$ cat config.mk
export PLATFORM = asap7
export DESIGN_NAME = ds_link_rx
export DESIGN_NICKNAME = d
export VERILOG_FILES = /design/src/rtl/ds_pkg.sv /design/src/rtl/ds_bit_recover.sv /design/src/rtl/ds_link_rx.sv
export SDC_FILE = /design/constraint.sdc
export NUM_CORES = 1
export LEC_CHECK = 0
export BUFFER_PORTS_ARGS = -buffer_cell BUFx2_ASAP7_75t_R
export CAP_MARGIN = 20
export CORE_ASPECT_RATIO = 0.5
export CORE_UTILIZATION = 60
export CORNER = TC
export CTS_CLUSTER_DIAMETER = 8
export CTS_CLUSTER_SIZE = 14
export DETAILED_ROUTE_END_ITERATION = 7
export PLACE_DENSITY = 0.93
export SYNTH_ARGS = -nofsm -noshare
export SYNTH_HDL_FRONTEND = slang
export SYNTH_SLANG_ARGS = --single-unit
$ cat constraint.sdc
# times in ps, capacitances in fF
create_clock -name clk -period 645 [get_ports clk]
set_clock_uncertainty 5 [all_clocks]
set_input_delay 32.25 -clock clk [delete_from_list [all_inputs] [get_ports clk]]
set_output_delay 32.25 -clock clk [all_outputs]
set_load 5 [all_outputs]
$ cat src/rtl/ds_pkg.sv
// Shared constants for the DS-SE link receiver: control codes, NULL hunt
// pattern, receiver state encoding and payload lengths.
package ds_pkg;

  typedef enum logic [2:0] {HUNT, HDR_P, HDR_C, DATA, CTRL} rx_state_t;

  // Control codes as {first received, second received}
  localparam logic [1:0] CODE_FCT  = 2'b00;
  localparam logic [1:0] CODE_EOP1 = 2'b01;
  localparam logic [1:0] CODE_EOP2 = 2'b10;
  localparam logic [1:0] CODE_ESC  = 2'b11;

  // Hunt window holds the oldest bit in [0]; bit 0 (ESC parity) is don't-care
  localparam logic [7:0] NULL_PAT  = 8'b0010_1110;
  localparam logic [7:0] NULL_MASK = 8'b1111_1110;

  localparam logic [3:0] DATA_LEN = 4'd8;
  localparam logic [3:0] CTRL_LEN = 4'd2;

  localparam logic [7:0] EOP1_BYTE = 8'h00;
  localparam logic [7:0] EOP2_BYTE = 8'h01;

  function automatic logic parity_ok(input logic acc, input logic p, input logic c);
    return acc ^ p ^ c;
  endfunction

endpackage

$ cat src/rtl/ds_bit_recover.sv
// Synchronises the D/S pair, flags each recovered bit on a D xor S change and
// times out the link when transitions stop while it is up.
module ds_bit_recover #(
  parameter int SYNC_STAGES = 2,
  parameter int DISC_LIMIT  = 64,
  parameter int DISC_W      = 7
) (
  input  logic clk,
  input  logic rst,
  input  logic d_in,
  input  logic s_in,
  input  logic link_up,
  output logic bit_valid,
  output logic bit_val,
  output logic disc_timeout
);

  localparam logic [DISC_W-1:0] DISC_MAX  = DISC_W'(DISC_LIMIT);
  localparam logic [DISC_W-1:0] DISC_LAST = DISC_W'(DISC_LIMIT - 1);

  logic [SYNC_STAGES-1:0] d_sync;
  logic [SYNC_STAGES-1:0] s_sync;
  logic                   ds_prev;
  logic [DISC_W-1:0]      disc_cnt;
  logic                   d_s;
  logic                   s_s;

  assign d_s          = d_sync[SYNC_STAGES-1];
  assign s_s          = s_sync[SYNC_STAGES-1];
  assign bit_valid    = (d_s ^ s_s) != ds_prev;
  assign bit_val      = d_s;
  assign disc_timeout = link_up && !bit_valid && (disc_cnt == DISC_LAST);

  always_ff @(posedge clk or posedge rst) begin
    if (rst) begin
      d_sync   <= '0;
      s_sync   <= '0;
      ds_prev  <= 1'b0;
      disc_cnt <= '0;
    end else begin
      d_sync  <= {d_sync[SYNC_STAGES-2:0], d_in};
      s_sync  <= {s_sync[SYNC_STAGES-2:0], s_in};
      ds_prev <= d_s ^ s_s;
      if (!link_up || bit_valid)
        disc_cnt <= '0;
      else if (disc_cnt != DISC_MAX)
        disc_cnt <= disc_cnt + 1'b1;
    end
  end

endmodule

$ cat src/rtl/ds_link_rx.sv
// DS-SE link receiver: hunts for the first NULL, then decodes characters,
// checks parity/escape sequences and holds one character for the consumer.
module ds_link_rx
  import ds_pkg::*;
#(
  parameter int SYNC_STAGES = 2,
  parameter int DISC_LIMIT  = 64,
  parameter int DISC_W      = 7
) (
  input  logic       clk,
  input  logic       rst,
  input  logic       d_in,
  input  logic       s_in,
  output logic [7:0] rx_data,
  output logic       rx_ctrl,
  output logic       rx_valid,
  input  logic       rx_ready,
  output logic       fct_rcvd,
  output logic       null_rcvd,
  output logic       link_up,
  output logic       err_parity,
  output logic       err_esc,
  output logic       err_disc,
  output logic       err_ovr
);

  rx_state_t   state;
  logic [7:0]  sr;
  logic [3:0]  cnt;
  logic        par_acc;
  logic        p_bit;
  logic        esc_pend;
  logic        bit_valid;
  logic        bit_val;
  logic        disc_timeout;

  logic [7:0]  sr_next;
  logic [1:0]  code;
  logic        last_bit;
  logic        hunt_hit;
  logic        present;
  logic [7:0]  pres_data;
  logic        can_load;

  ds_bit_recover #(
    .SYNC_STAGES(SYNC_STAGES),
    .DISC_LIMIT (DISC_LIMIT),
    .DISC_W     (DISC_W)
  ) u_bit_recover (
    .clk         (clk),
    .rst         (rst),
    .d_in        (d_in),
    .s_in        (s_in),
    .link_up     (link_up),
    .bit_valid   (bit_valid),
    .bit_val     (bit_val),
    .disc_timeout(disc_timeout)
  );

  // Payload shifts in at the MSB, so a finished data byte is LSB-first aligned
  always_comb begin
    sr_next   = {bit_val, sr[7:1]};
    code      = {sr_next[6], sr_next[7]};
    hunt_hit  = (sr_next & NULL_MASK) == NULL_PAT;
    last_bit  = bit_valid && !disc_timeout && (state == DATA || state == CTRL) && cnt == 4'd1;
    present   = last_bit && !esc_pend &&
                (state == DATA || code == CODE_EOP1 || code == CODE_EOP2);
    pres_data = (state == DATA) ? sr_next : ((code == CODE_EOP1) ? EOP1_BYTE : EOP2_BYTE);
    can_load  = !rx_valid || rx_ready;
  end

  always_ff @(posedge clk or posedge rst) begin
    if (rst) begin
      state      <= HUNT;
      sr         <= '0;
      cnt        <= '0;
      par_acc    <= 1'b0;
      p_bit      <= 1'b0;
      esc_pend   <= 1'b0;
      rx_data    <= '0;
      rx_ctrl    <= 1'b0;
      rx_valid   <= 1'b0;
      fct_rcvd   <= 1'b0;
      null_rcvd  <= 1'b0;
      link_up    <= 1'b0;
      err_parity <= 1'b0;
      err_esc    <= 1'b0;
      err_disc   <= 1'b0;
      err_ovr    <= 1'b0;
    end else begin
      fct_rcvd   <= 1'b0;
      null_rcvd  <= 1'b0;
      err_parity <= 1'b0;
      err_esc    <= 1'b0;
      err_disc   <= 1'b0;
      err_ovr    <= 1'b0;
      if (rx_valid && rx_ready)
        rx_valid <= 1'b0;

      if (disc_timeout) begin
        err_disc <= 1'b1;
        link_up  <= 1'b0;
        esc_pend <= 1'b0;
        sr       <= '0;
        state    <= HUNT;
      end else if (bit_valid) begin
        unique case (state)
          HUNT: begin
            if (hunt_hit) begin
              null_rcvd <= 1'b1;
              link_up   <= 1'b1;
              par_acc   <= 1'b0;
              esc_pend  <= 1'b0;
              sr        <= '0;
              state     <= HDR_P;
            end else begin
              sr <= sr_next;
            end
          end
          HDR_P: begin
            p_bit <= bit_val;
            state <= HDR_C;
          end
          HDR_C: begin
            if (!parity_ok(par_acc, p_bit, bit_val)) begin
              err_parity <= 1'b1;
              link_up    <= 1'b0;
              esc_pend   <= 1'b0;
              sr         <= '0;
              state      <= HUNT;
            end else begin
              par_acc <= 1'b0;
              cnt     <= bit_val ? CTRL_LEN : DATA_LEN;
              state   <= bit_val ? CTRL : DATA;
            end
          end
          DATA, CTRL: begin
            sr      <= sr_next;
            par_acc <= par_acc ^ bit_val;
            cnt     <= cnt - 4'd1;
            if (cnt == 4'd1) begin
              state <= HDR_P;
              if (esc_pend) begin
                esc_pend <= 1'b0;
                if (state == CTRL && code == CODE_FCT) begin
                  null_rcvd <= 1'b1;
                end else begin
                  err_esc <= 1'b1;
                  link_up <= 1'b0;
                  sr      <= '0;
                  state   <= HUNT;
                end
              end else if (state == CTRL && code == CODE_FCT) begin
                fct_rcvd <= 1'b1;
              end else if (state == CTRL && code == CODE_ESC) begin
                esc_pend <= 1'b1;
              end
            end
          end
          default: state <= HUNT;
        endcase
      end

      // A busy output register keeps its character and flags the lost one
      if (present) begin
        if (can_load) begin
          rx_valid <= 1'b1;
          rx_data  <= pres_data;
          rx_ctrl  <= (state == CTRL);
        end else begin
          err_ovr <= 1'b1;
        end
      end
    end
  end

endmodule

**Word level (Yosys, flattened, before mapping)**

Index checks and enable logic that the tools add are counted.

- $add $sub $neg: 2
- Mux-type cells: 70
- Reduce and logical (&&, ||, !) cells: 36
- Bitwise logic cells: 5
- Equality and inequality tests: 19

Operators with widths:

| operator | number |
|---|---|
| $mux W8 | 8 |
| $mux W1 | 45 |
| $pmux W8 S3 | 1 |
| $mux W3 | 6 |
| $ne A3 B3 Y1 const B | 5 |
| $mux W7 | 2 |
| $pmux W3 S4 | 1 |
| $logic_and A1 B1 Y1 | 10 |
| $reduce_and A5 Y1 | 2 |
| $pmux W1 S3 | 3 |
| $reduce_and A3 Y1 | 3 |
| $mux W4 | 2 |
| $pmux W4 S2 | 1 |
| $add A7 B1 Y7 const B | 1 |
| $eq A7 B5 Y1 const B | 1 |
| $eq A7 B6 Y1 const B | 1 |
| $ne A7 B7 Y1 const B | 1 |
| $reduce_and A7 Y1 | 1 |
| $eq A3 B2 Y1 const B | 2 |
| $reduce_bool A2 Y1 | 3 |
| $logic_not A1 Y1 | 5 |
| $logic_or A1 B1 Y1 | 5 |
| $eq A2 B2 Y1 const B | 2 |
| $eq A4 B1 Y1 const B | 1 |
| 16 further kinds | 20 |

- Input bits: 5
- Output and inout port bits: 17
- Flip-flop bits (word level): 47

**Logic depth before layout (Yosys ltp)**

Gate-level depths: netlist (run 1).

- Depth after elaboration: 12
- Depth in mapped cells: 8
- Mapped depth without buffers: 6

**Modules after synthesis**

From an unflattened synthesis (run 1), not the netlist that was laid out.

- Cell total of the unflattened synthesis: 246
- Area, all modules: 36.260 um^2

By module, submodules not included:

| module | cells an instance | instances | area each (um^2) | seq. area each (um^2) |
|---|---|---|---|---|
| ds_link_rx | 205 | 1 | 28.766 | 12.889 |
| ds_bit_recover | 41 | 1 | 7.494 | 4.549 |

**Worst setup path before layout (run 1)**

Ideal clock, no wire load.

- Kind: reg-to-reg
- Start: register sr[3]
- End: register state[2]
- Slack: 335.8 ps
- Path buffers: 1
- Data arrival time: 279.7 ps
- Clock period less this slack: 309.2 ps
- Required time: 615.5 ps
- Setup time: 24.5 ps
- Cell stages (with the launch flop): 8
- Path through: DFFASRHQNx1 > OR3x1 > OR4x1 > AO21x1 > OR2x2 > BUFx3 > OR4x1 > AOI21x1

- Longest elaborated chain between the ends: 3

Ends and longest elaborated chain:

| item | RTL line | RTL |
|---|---|---|
| from (decl) | ds_link_rx.sv:28 | `logic [7:0] sr;` |
| from (signal assigned) | ds_link_rx.sv:117 | `sr <= sr_next;` |
| from (signal assigned) | ds_link_rx.sv:138 | `sr <= sr_next;` |
| $eq A7 B5 Y1 | ds_link_rx.sv:64 | `hunt_hit = (sr_next & NULL_MASK) == NULL_PAT;` |
| $ne A3 B3 Y1 (no line) | - |  |
| $reduce_and A3 Y1 (no line) | - |  |
| to (signal assigned) | ds_link_rx.sv:134 | `state <= bit_val ? CTRL : DATA;` |
| to (decl) | ds_link_rx.sv:27 | `rx_state_t state;` |

Every way passes these cells.
A chain may end at the register's enable or synchronous reset.

**Worst setup path in the final report (run 1)**

- Start: register u_bit_recover.d_sync[1]
- End: register rx_data[0]

- Longest elaborated chain between the ends: 12
- Elaborated cells on any way between the ends: 18

Ends and longest elaborated chain:

| item | RTL line | RTL |
|---|---|---|
| from (decl) | ds_bit_recover.sv:21 | `logic [SYNC_STAGES-1:0] d_sync;` |
| from (signal assigned) | ds_bit_recover.sv:41 | `d_sync <= {d_sync[SYNC_STAGES-2:0], d_in};` |
| $xor A1 B1 Y1 | ds_bit_recover.sv:30 | `assign bit_valid = (d_s ^ s_s) != ds_prev;` |
| $ne A1 B1 Y1 | ds_bit_recover.sv:30 |  |
| $logic_not A1 Y1 | ds_bit_recover.sv:32 | `assign disc_timeout = link_up && !bit_valid && (disc_cnt == DISC_LAST);` |
| $logic_and A1 B1 Y1 (2 in a row) | ds_bit_recover.sv:32 |  |
| $logic_not A1 Y1 | ds_link_rx.sv:65 | `last_bit = bit_valid && !disc_timeout && (state == DATA \|\| state == CTRL) && cnt == 4'd1;` |
| $logic_and A1 B1 Y1 (3 in a row) | ds_link_rx.sv:65 |  |
| $logic_and A1 B1 Y1 (2 in a row) | ds_link_rx.sv:66 | `present = last_bit && !esc_pend &&` |
| $reduce_and A2 Y1 (no line) | - |  |
| to (signal assigned) | ds_link_rx.sv:168 | `rx_data <= pres_data;` |
| to (decl) | ds_link_rx.sv:14 | `output logic [7:0] rx_data,` |

Parallel ways exist; a longest one is shown, timed or not.

==> results of run 1 <==
## cell usage after synthesis, types with 2 or more instances
master / n
OR3x1: 8
AND3x1: 25
AO21x1: 15
INVx1: 40
BUFx2: 5
NAND2x1: 12
OA211x2: 6
XOR2x2: 5
DFFASRHQNx1: 46
NOR2x1: 7
OR4x1: 6
AND2x2: 12
AND4x1: 4
BUFx3: 2
AOI21x1: 5
OAI21x1: 6
OR2x2: 9
OA21x2: 5
XNOR2x2: 2
OAI22x1: 8
AO32x1: 2
## stage by stage
| step | total power, mW | std cells | cell area (µm²) | setup WS, ps |
|---|---|---|---|---|
| after floorplan | 0.254 | 284 | 36.6 | 336 |
| after global placement | 0.264 | 336 | 38.7 | 307 |
| after detailed placement | 0.267 | 336 | 38.7 | 301 |
| after CTS | 0.320 | 349 | 40.1 | 299 |
| after global routing | 0.331 | 349 | 40.1 | 286 |
| final | 0.320 | 349 | 40.1 | 298 |
## power breakdown
part           internal, mW  switching (mW)
Sequential           0.0869          0.0245
Clock                0.0272          0.0251
Combinational        0.0669          0.0897
## area by class of cell
cell class / count / area (µm²)
Sequential cell: 46 / 17.4
Multi-Input combinational cell: 145 / 14.9
Fill cell: 278 / 14.8
Tie cell: 46 / 2.01
Timing Repair Buffer: 26 / 1.90
Inverter: 40 / 1.76
Tap cell: 38 / 1.11
Clock buffer: 8 / 0.962
## kinds of logic after synthesis
family | after synthesis
simple gates | 87
compound gates | 50
other cells | 1
xor+xnor | 8
buf+inv | 47
flops | 46
## sequential cells by signal (all words and copies together), names as in the netlist, 2 cells and up
register,count
sr,7
cnt,4
rx_data,8
u_bit_recover.s_sync,2
u_bit_recover.d_sync,2
state,3
u_bit_recover.disc_cnt,7
## metal layers
layer,global-route usage,share of wire
M2,0.181,0.36
M3,0.160,0.49
M4,0.0277,0.13
M5,0.0153,0.013
M6,0,0
M7,0,0
## worst reg2reg max path, stage by stage, from the launching register on
cell and delay, ps:
DFFASRHQNx1 103, XOR2x2 49, XNOR2x1 40, OA211x2 59
AND2x4 26, OA211x2 36, AO21x2 25
## repair_timing
action | in CTS | in global routing
setup endpoints to repair | 0 | 0
endpoints found under the hold margin | 3 | 0
hold buffers | 5 | 0
## final timing paths
check                                        startpoint                       to  slack [ps]
worst max-delay path            u_bit_recover.d_sync[1]               rx_data[0]         298
worst min-delay path                               d_in  u_bit_recover.d_sync[0]           3
worst max register to register  u_bit_recover.d_sync[1]               rx_data[0]         298
worst min register to register  u_bit_recover.s_sync[0]  u_bit_recover.s_sync[1]          41
max in group asynchronous                           rst                    p_bit         577
min in group asynchronous                           rst               rx_data[6]           9
==> flow_metrics.env, run 1 <==
export IMPL_place_port_buffers=21
export IMPL_synth_async_reset_ratio=1.00
export IMPL_cpMaxStageDelayCell="DFFASRHQNx1"
export IMPL_cts_made_buffers=5
export IMPL_tritoncts="built"
export IMPL_synth_compound_area_frac=0.162
export IMPL_synth_xor_area_frac=0.0374
export IMPL_maxSlewViolCount=0
export IMPL_cts_buffer_depth=2
export IMPL_die_h_um=7.37
export IMPL_synth_adder_area_share=0
export IMPL_avgRoutedWirePerCell_um=1.59
export IMPL_p_leak_nw=26.8
export IMPL_synth_area_um2=34.7
export IMPL_ctsHtreeMaxLevel=2
export IMPL_overflow=0
export IMPL_synthToLayoutAreaGrowth_pct=15.6
export IMPL_cts_sinks=46
export IMPL_whs_ps=2.74
export IMPL_m3_length_um=274
export IMPL_startpoint_type="flip-flop"
export IMPL_synthCells=239
export IMPL_drc=0
export IMPL_first_global_vias=2125
export IMPL_die_w_um=12.7
export IMPL_ant_nets=0
export IMPL_maxSlewHeadroom=0.368
export IMPL_diodes=0
export IMPL_dr_first_iter_drc_count=65
export IMPL_synth_seq_cells=46
export IMPL_postCtsSetupRepairBufs=0
export IMPL_fmax_mhz=2880
export IMPL_worstMarginPinSlew_ps=202
export IMPL_final_cell_mix="DFFASRHQNx1 (46), TIEHIx1 (46), INVx1 (39), BUFx2 (27), AND3x1 (25)"
export IMPL_wl_m4_um=73
export IMPL_core_area_um2=54.9
export IMPL_crit_fanout=13
export IMPL_ys_seq_area_frac=0.503
export IMPL_yosys_warnings=1
export IMPL_fin_crit_ps=347
export IMPL_crit_top_cell="OA211x2"
export IMPL_holdPathStages=3
export IMPL_dr_total_vias=2344
export IMPL_drive_above_1_share=0.248
export IMPL_yosys_area_share_simple=0.230
export IMPL_worstPathArrival_ps=394
export IMPL_grt_start_max_net_pins=47
export IMPL_ys_top_cells_by_area="DFFASRHQNx1 (50%), AND3x1 (6.3%), INVx1 (5.0%)"
export IMPL_crit_cells=6
export IMPL_cts_clk_slew_worst_paths_ps=24
export IMPL_grt_util_all_layers=0.0784
export IMPL_drt_pass1_iter_count=4
export IMPL_wl_m2_um=199
export IMPL_cts_root_buf="BUFx4"
export IMPL_gp_routability_congestion=0.567
export IMPL_fin_util=0.730
export IMPL_grt_pass1_wl_um=954
export IMPL_rsz0062_at_grt="false"
export IMPL_ios=22
export IMPL_synth_top_area_share=0.503
export IMPL_cp_end_kind="flip-flop"
export IMPL_tns_ps=0
export IMPL_synth_ff_type="DFFASRHQNx1"
export IMPL_synth_comb_area_leader="simple AND/OR/NAND/NOR gates"
export IMPL_ir_drop_v=0.00340
export IMPL_clk_latency_ps=56
export IMPL_maxCapViolCount=0
export IMPL_hold_class="in2reg"
export IMPL_cpLargestDelayFamily="compound AO/OA/AOI/OAI gates"
export IMPL_status="finished, final reports clean"
export IMPL_critical_path_class="reg2reg"
export IMPL_die_area_um2=94.0
export IMPL_min_period_over_period=0.538
export IMPL_rows=19
export IMPL_cpPeakStageDelay_ps=103
export IMPL_final_nets=315
export IMPL_start_util=0.632
export IMPL_postCtsResizedCells=0
export IMPL_cp_required_ps=693
export IMPL_finalHoldViolations=0
export IMPL_powerDensity_nw_per_um2=7990
export IMPL_cp_num_buf_inv=0
export IMPL_yosys_area_top_type="DFFASRHQNx1"
export IMPL_via_per_inst=6.72
export IMPL_setup_viol=0
export IMPL_dp_hpwl_um=421
export IMPL_synth_avg_cell_area_um2=0.145
export IMPL_synth_cell_types=30
export IMPL_path_cells="XOR2x2 -> XNOR2x1 -> OA211x2 -> AND2x4 -> OA211x2 -> AO21x2"
export IMPL_rr_worst_depth=6
export IMPL_finalWirelength_um=555
No activity file was read; power rests on OpenSTA's default activity.
==> run 2, diff against run 1 <==
Settings changed: CORE_UTILIZATION 60 to 54, PLACE_DENSITY 0.93 to 0.89.
Clock period 645 ps to 310 ps, I/O delays scaled along.
==> flow_metrics.env, run 2 (synthesized netlist as in run 1, its figures left out) <==
export IMPL_min_period_over_period=0.963
export IMPL_rsz0062_at_grt="false"
export IMPL_crit_cells=5
export IMPL_wl_m2_um=230
export IMPL_ant_nets=0
export IMPL_avgRoutedWirePerCell_um=1.67
export IMPL_worstReg2RegStart="u_bit_recover.disc_cnt[2]"
export IMPL_path_cells="OR3x1 -> OR3x1 -> OR5x1 -> NAND2x2 -> OAI22x1"
export IMPL_grt_util_all_layers=0.0799
export IMPL_p_leak_nw=30.0
export IMPL_place_port_buffers=21
export IMPL_ios=22
export IMPL_dp_hpwl_um=465
export IMPL_via_per_inst=6.60
export IMPL_cp_end_kind="flip-flop"
export IMPL_setup_ws_ps=11.6
export IMPL_cts_root_buf="BUFx4"
export IMPL_fill_cells=311
export IMPL_largest_reg_flops=8
export IMPL_finalHoldViolations=0
export IMPL_fin_crit_ps=298
export IMPL_grt_pass1_wl_mm=1.07
export IMPL_die_h_um=7.67
export IMPL_m3_length_um=310
export IMPL_crit_fanout=7
export IMPL_synthToLayoutAreaGrowth_pct=21.6
export IMPL_hold_start="s_in"
export IMPL_largest_register="rx_data"
export IMPL_gp_routability_congestion=0.558
export IMPL_maxCapViolCount=0
export IMPL_final_nets=338
export IMPL_powerDensity_nw_per_um2=16600
export IMPL_setup_viol=0
export IMPL_ir_drop_v=0.0106
export IMPL_rows=20
export IMPL_cpLargestDelayFamily="simple AND/OR/NAND/NOR gates"
export IMPL_holdPathStages=4
export IMPL_multi_input_area_um2=14.9
export IMPL_cpMaxStageDelayCell="DFFASRHQNx1"
export IMPL_die_w_um=13.3
export IMPL_ctsHtreeMaxLevel=2
export IMPL_crit_top_cell="OR3x1"
export IMPL_cpPeakStageDelay_ps=73
export IMPL_worstMarginPinSlew_ps=206
export IMPL_p_total_uw=701
export IMPL_cp_required_ps=355
export IMPL_status="finished, final reports clean"
export IMPL_crit_start="u_bit_recover.disc_cnt[2]"
export IMPL_worstPathArrival_ps=343
export IMPL_critical_path_class="reg2reg"
export IMPL_diodes=0
export IMPL_grt_start_max_net_pins=47
export IMPL_preCtsSetupSlack_ps=15.5
export IMPL_dr_total_vias=2468
export IMPL_final_cell_mix="DFFASRHQNx1 (46), TIEHIx1 (46), INVx1 (39), BUFx2 (31), AND3x1 (25)"
export IMPL_die_area_um2=102
export IMPL_drive_above_1_share=0.299
export IMPL_drt_pass1_iter_count=3
export IMPL_cts_made_buffers=5
export IMPL_largestRegisters="rx_data x8, sr x7, u_bit_recover.disc_cnt x7"
export IMPL_cts_sinks=46
export IMPL_postCtsResizedCells=0
export IMPL_finalWirelength_um=625
export IMPL_fmax_mhz=3350
export IMPL_tns_ps=0
export IMPL_start_util=0.569
export IMPL_seqCellArea_um2=17.4
export IMPL_tritoncts="built"
export IMPL_drc=0
export IMPL_dr_first_iter_drc_count=83
export IMPL_cts_clk_slew_worst_paths_ps=25
export IMPL_cp_num_buf_inv=0
export IMPL_wl_m4_um=72
export IMPL_maxSlewHeadroom=0.356
export IMPL_clk_latency_ps=57
export IMPL_maxSlewViolCount=0
export IMPL_hold_class="in2reg"
export IMPL_whs_ps=2.15
export IMPL_overflow=0
export IMPL_startpoint_type="flip-flop"
export IMPL_core_area_um2=60.9
export IMPL_cts_buffer_depth=2
export IMPL_rr_worst_depth=5
export IMPL_first_global_vias=2233
-- run 2: worst register-to-register path: stages, from the launching register on --
cell	delay (ps)
DFFASRHQNx1	73
OR3x1	45
OR3x1	36
OR5x1	71
NAND2x2	42
OAI22x1	20
-- run 2: per-layer routing --
layer / GRT usage / part of all wire / vias up
M4: 0.0210 / 0.12 / 13
M6: 0 / 0 / 0
M3: 0.159 / 0.50 / 183
M5: 0.0165 / 0.019 / 0
M1: - / - / 936
M7: 0 / 0 / -
M2: 0.196 / 0.37 / 1336
-- run 2: final cells by class --
class                   instances  area share
repair buffers                 49      0.0924
tie cells                      46      0.0477
well taps                      40      0.0277
flip-flops and latches         46       0.414
clock inverters                 1     0.00173
inverters                      40      0.0419
clock buffers                   7      0.0218
multi-input cells             145       0.353
-- run 2: what timing repair did --
| item | in CTS | in global routing |
|---|---|---|
| setup buffers | 0 | 0 |
| hold buffers | 9 | 1 |
| endpoints found under the hold margin | 26 | 1 |
-- run 2: path summary, 6_finish.rpt --
path / endpoint / slack (ps)
min in group asynchronous: u_bit_recover.s_sync[0] / 8
max reg2reg: sr[7] / 12
min: u_bit_recover.s_sync[0] / 2
max in group asynchronous: rx_data[2] / 243
max: sr[7] / 12
min reg2reg: u_bit_recover.d_sync[1] / 41
-- run 2: through the flow --
step	std cells	util	cell area [µm²]
finish	374	0.692	42.2
CTS	373	0.690	42.1
global route	374	0.692	42.2
detailed placement	356	0.663	40.4
global placement	356	0.663	40.4
floorplan	284	-	36.6
-- run 2: where the power goes --
part | switching (mW) | total [mW] | internal, mW
clock | 0.0544 | 0.112 | 0.0575
combinational | 0.207 | 0.370 | 0.163
sequential | 0.0386 | 0.219 | 0.181
total | 0.300 | 0.701 | 0.401
==> run 3, diff against run 2 <==
Settings changed: CORE_UTILIZATION 54 to 60, PLACE_DENSITY 0.89 to 0.93.
Clock period 310 ps to 379 ps, I/O delays scaled along.
==> flow_metrics.env, run 3 (synthesized netlist as in run 1, its figures left out) <==
export IMPL_status="finished, final reports clean"
export IMPL_min_period_over_period=0.886
export IMPL_cp_num_buf_inv=0
export IMPL_cts_clk_slew_worst_paths_ps=24
export IMPL_cts_made_buffers=5
export IMPL_largest_register="rx_data"
export IMPL_hold_class="in2reg"
export IMPL_p_total_uw=547
export IMPL_die_h_um=7.37
export IMPL_finalNonFillerCells=354
export IMPL_dpl_cell_count=337
export IMPL_via_per_inst=6.63
export IMPL_finalHoldViolations=0
export IMPL_critical_path_class="reg2reg"
export IMPL_first_global_vias=2136
export IMPL_dp_hpwl_um=429
export IMPL_cpLargestDelayFamily="compound AO/OA/AOI/OAI gates"
export IMPL_p_leak_nw=27.3
export IMPL_place_area_um2=38.8
export IMPL_cp_end_kind="flip-flop"
export IMPL_final_nets=320
export IMPL_worstMarginPinSlew_ps=200
export IMPL_drc=0
export IMPL_dr_total_vias=2346
export IMPL_powerDensity_nw_per_um2=13500
export IMPL_drt_pass1_iter_count=4
export IMPL_whs_ps=5.77
export IMPL_largest_reg_flops=8
export IMPL_seqPwrFrac=0.344
export IMPL_finalWirelength_um=548
export IMPL_maxSlewViolCount=0
export IMPL_cts_hold_buf=9
export IMPL_die_area_um2=94.0
export IMPL_maxCapViolCount=0
export IMPL_switching_share=0.435
export IMPL_clock_power_share=0.168
export IMPL_postCtsSetupRepairBufs=0
export IMPL_startpoint_type="flip-flop"
export IMPL_cts_buffer_depth=2
export IMPL_setup_viol=0
export IMPL_core_area_um2=54.9
export IMPL_pwr_share_comb=0.488
export IMPL_tns_ps=0
export IMPL_path_cells="XOR2x2 -> XNOR2x1 -> OA211x2 -> AND2x4 -> OA211x2 -> AO21x2"
export IMPL_ios=22
export IMPL_cts_root_buf="BUFx4"
export IMPL_ir_drop_v=0.00617
export IMPL_cts_sinks=46
export IMPL_fin_util=0.738
export IMPL_clk_latency_ps=57
export IMPL_cpMaxStageDelayCell="DFFASRHQNx1"
export IMPL_die_w_um=12.7
export IMPL_p_int_uw=309
export IMPL_fmax_mhz=2980
export IMPL_gp_routability_congestion=0.569
export IMPL_ctsHtreeMaxLevel=2
export IMPL_start_util=0.632
export IMPL_avgRoutedWirePerCell_um=1.55
export IMPL_diodes=0
export IMPL_overflow=0
export IMPL_grt_pass1_wl_um=954
export IMPL_crit_fanout=11
export IMPL_maxSlewHeadroom=0.374
export IMPL_place_port_buffers=21
export IMPL_synthToLayoutAreaGrowth_pct=16.8
export IMPL_worstPathArrival_ps=385
export IMPL_tritoncts="built"
export IMPL_final_area_um2=40.5
export IMPL_setup_ws_ps=43.2
export IMPL_rows=19
export IMPL_rsz0062_at_grt="false"
export IMPL_cpPeakStageDelay_ps=96
export IMPL_dr_first_iter_drc_count=44
export IMPL_crit_top_cell="OA211x2"
export IMPL_grt_util_all_layers=0.0787
export IMPL_ant_nets=0
export IMPL_final_cell_mix="DFFASRHQNx1 (46), TIEHIx1 (46), INVx1 (39), BUFx2 (30), AND3x1 (25)"
export IMPL_cp_required_ps=428
export IMPL_power_switching_uw=238
export IMPL_reg2reg_setup_slack_ps=43
export IMPL_postCtsResizedCells=0
export IMPL_fill_cells=263
export IMPL_grt_start_max_net_pins=47
export IMPL_largestRegisters="rx_data x8, sr x7, u_bit_recover.disc_cnt x7"
export IMPL_fin_crit_ps=336
export IMPL_preCtsSetupSlack_ps=46.2
export IMPL_drive_above_1_share=0.259
## run 3: area by class of cell
class,count,area (µm²),share of cell area
clock inverter,1,0.0729,0.00180
clock buffer,7,0.919,0.0227
inverter,40,1.76,0.0436
tap,38,1.11,0.0274
sequential,46,17.4,0.431
multi-input combinational,145,14.9,0.368
timing repair buffer,31,2.27,0.0562
tie,46,2.01,0.0497
## run 3: path summary, 6_finish.rpt
check                                        startpoint                       to  cells past startpoint
worst min register to register  u_bit_recover.s_sync[0]  u_bit_recover.s_sync[1]                      1
max in group asynchronous                           rst                   cnt[2]                      3
worst max-delay path            u_bit_recover.d_sync[1]               rx_data[0]                      6
min in group asynchronous                           rst               rx_data[6]                      3
worst min-delay path                               d_in  u_bit_recover.d_sync[0]                      4
worst max register to register  u_bit_recover.d_sync[1]               rx_data[0]                      6
## run 3: metal layers
layer / track usage / share of wire / routed length [µm]
M4: 0.0235 / 0.11 / 61
M2: 0.176 / 0.36 / 198
M3: 0.163 / 0.50 / 275
M6: 0 / 0 / 0
M7: 0 / 0 / 0
M5: 0.0234 / 0.020 / 11
## run 3: power by group through the flow
stage / sequential [mW] / combinational (mW) / clock [mW]
finish: 0.188 / 0.267 / 0.0918
global route: 0.191 / 0.279 / 0.0970
CTS: 0.188 / 0.266 / 0.0930
detailed placement: 0.192 / 0.264 / 0
floorplan: 0.174 / 0.258 / 0
global placement: 0.191 / 0.259 / 0
## run 3: worst min-delay path, delay by kind of cell
| kind | cells | cell delay (ps) |
|---|---|---|
| buf+inv | 4 | 65 |
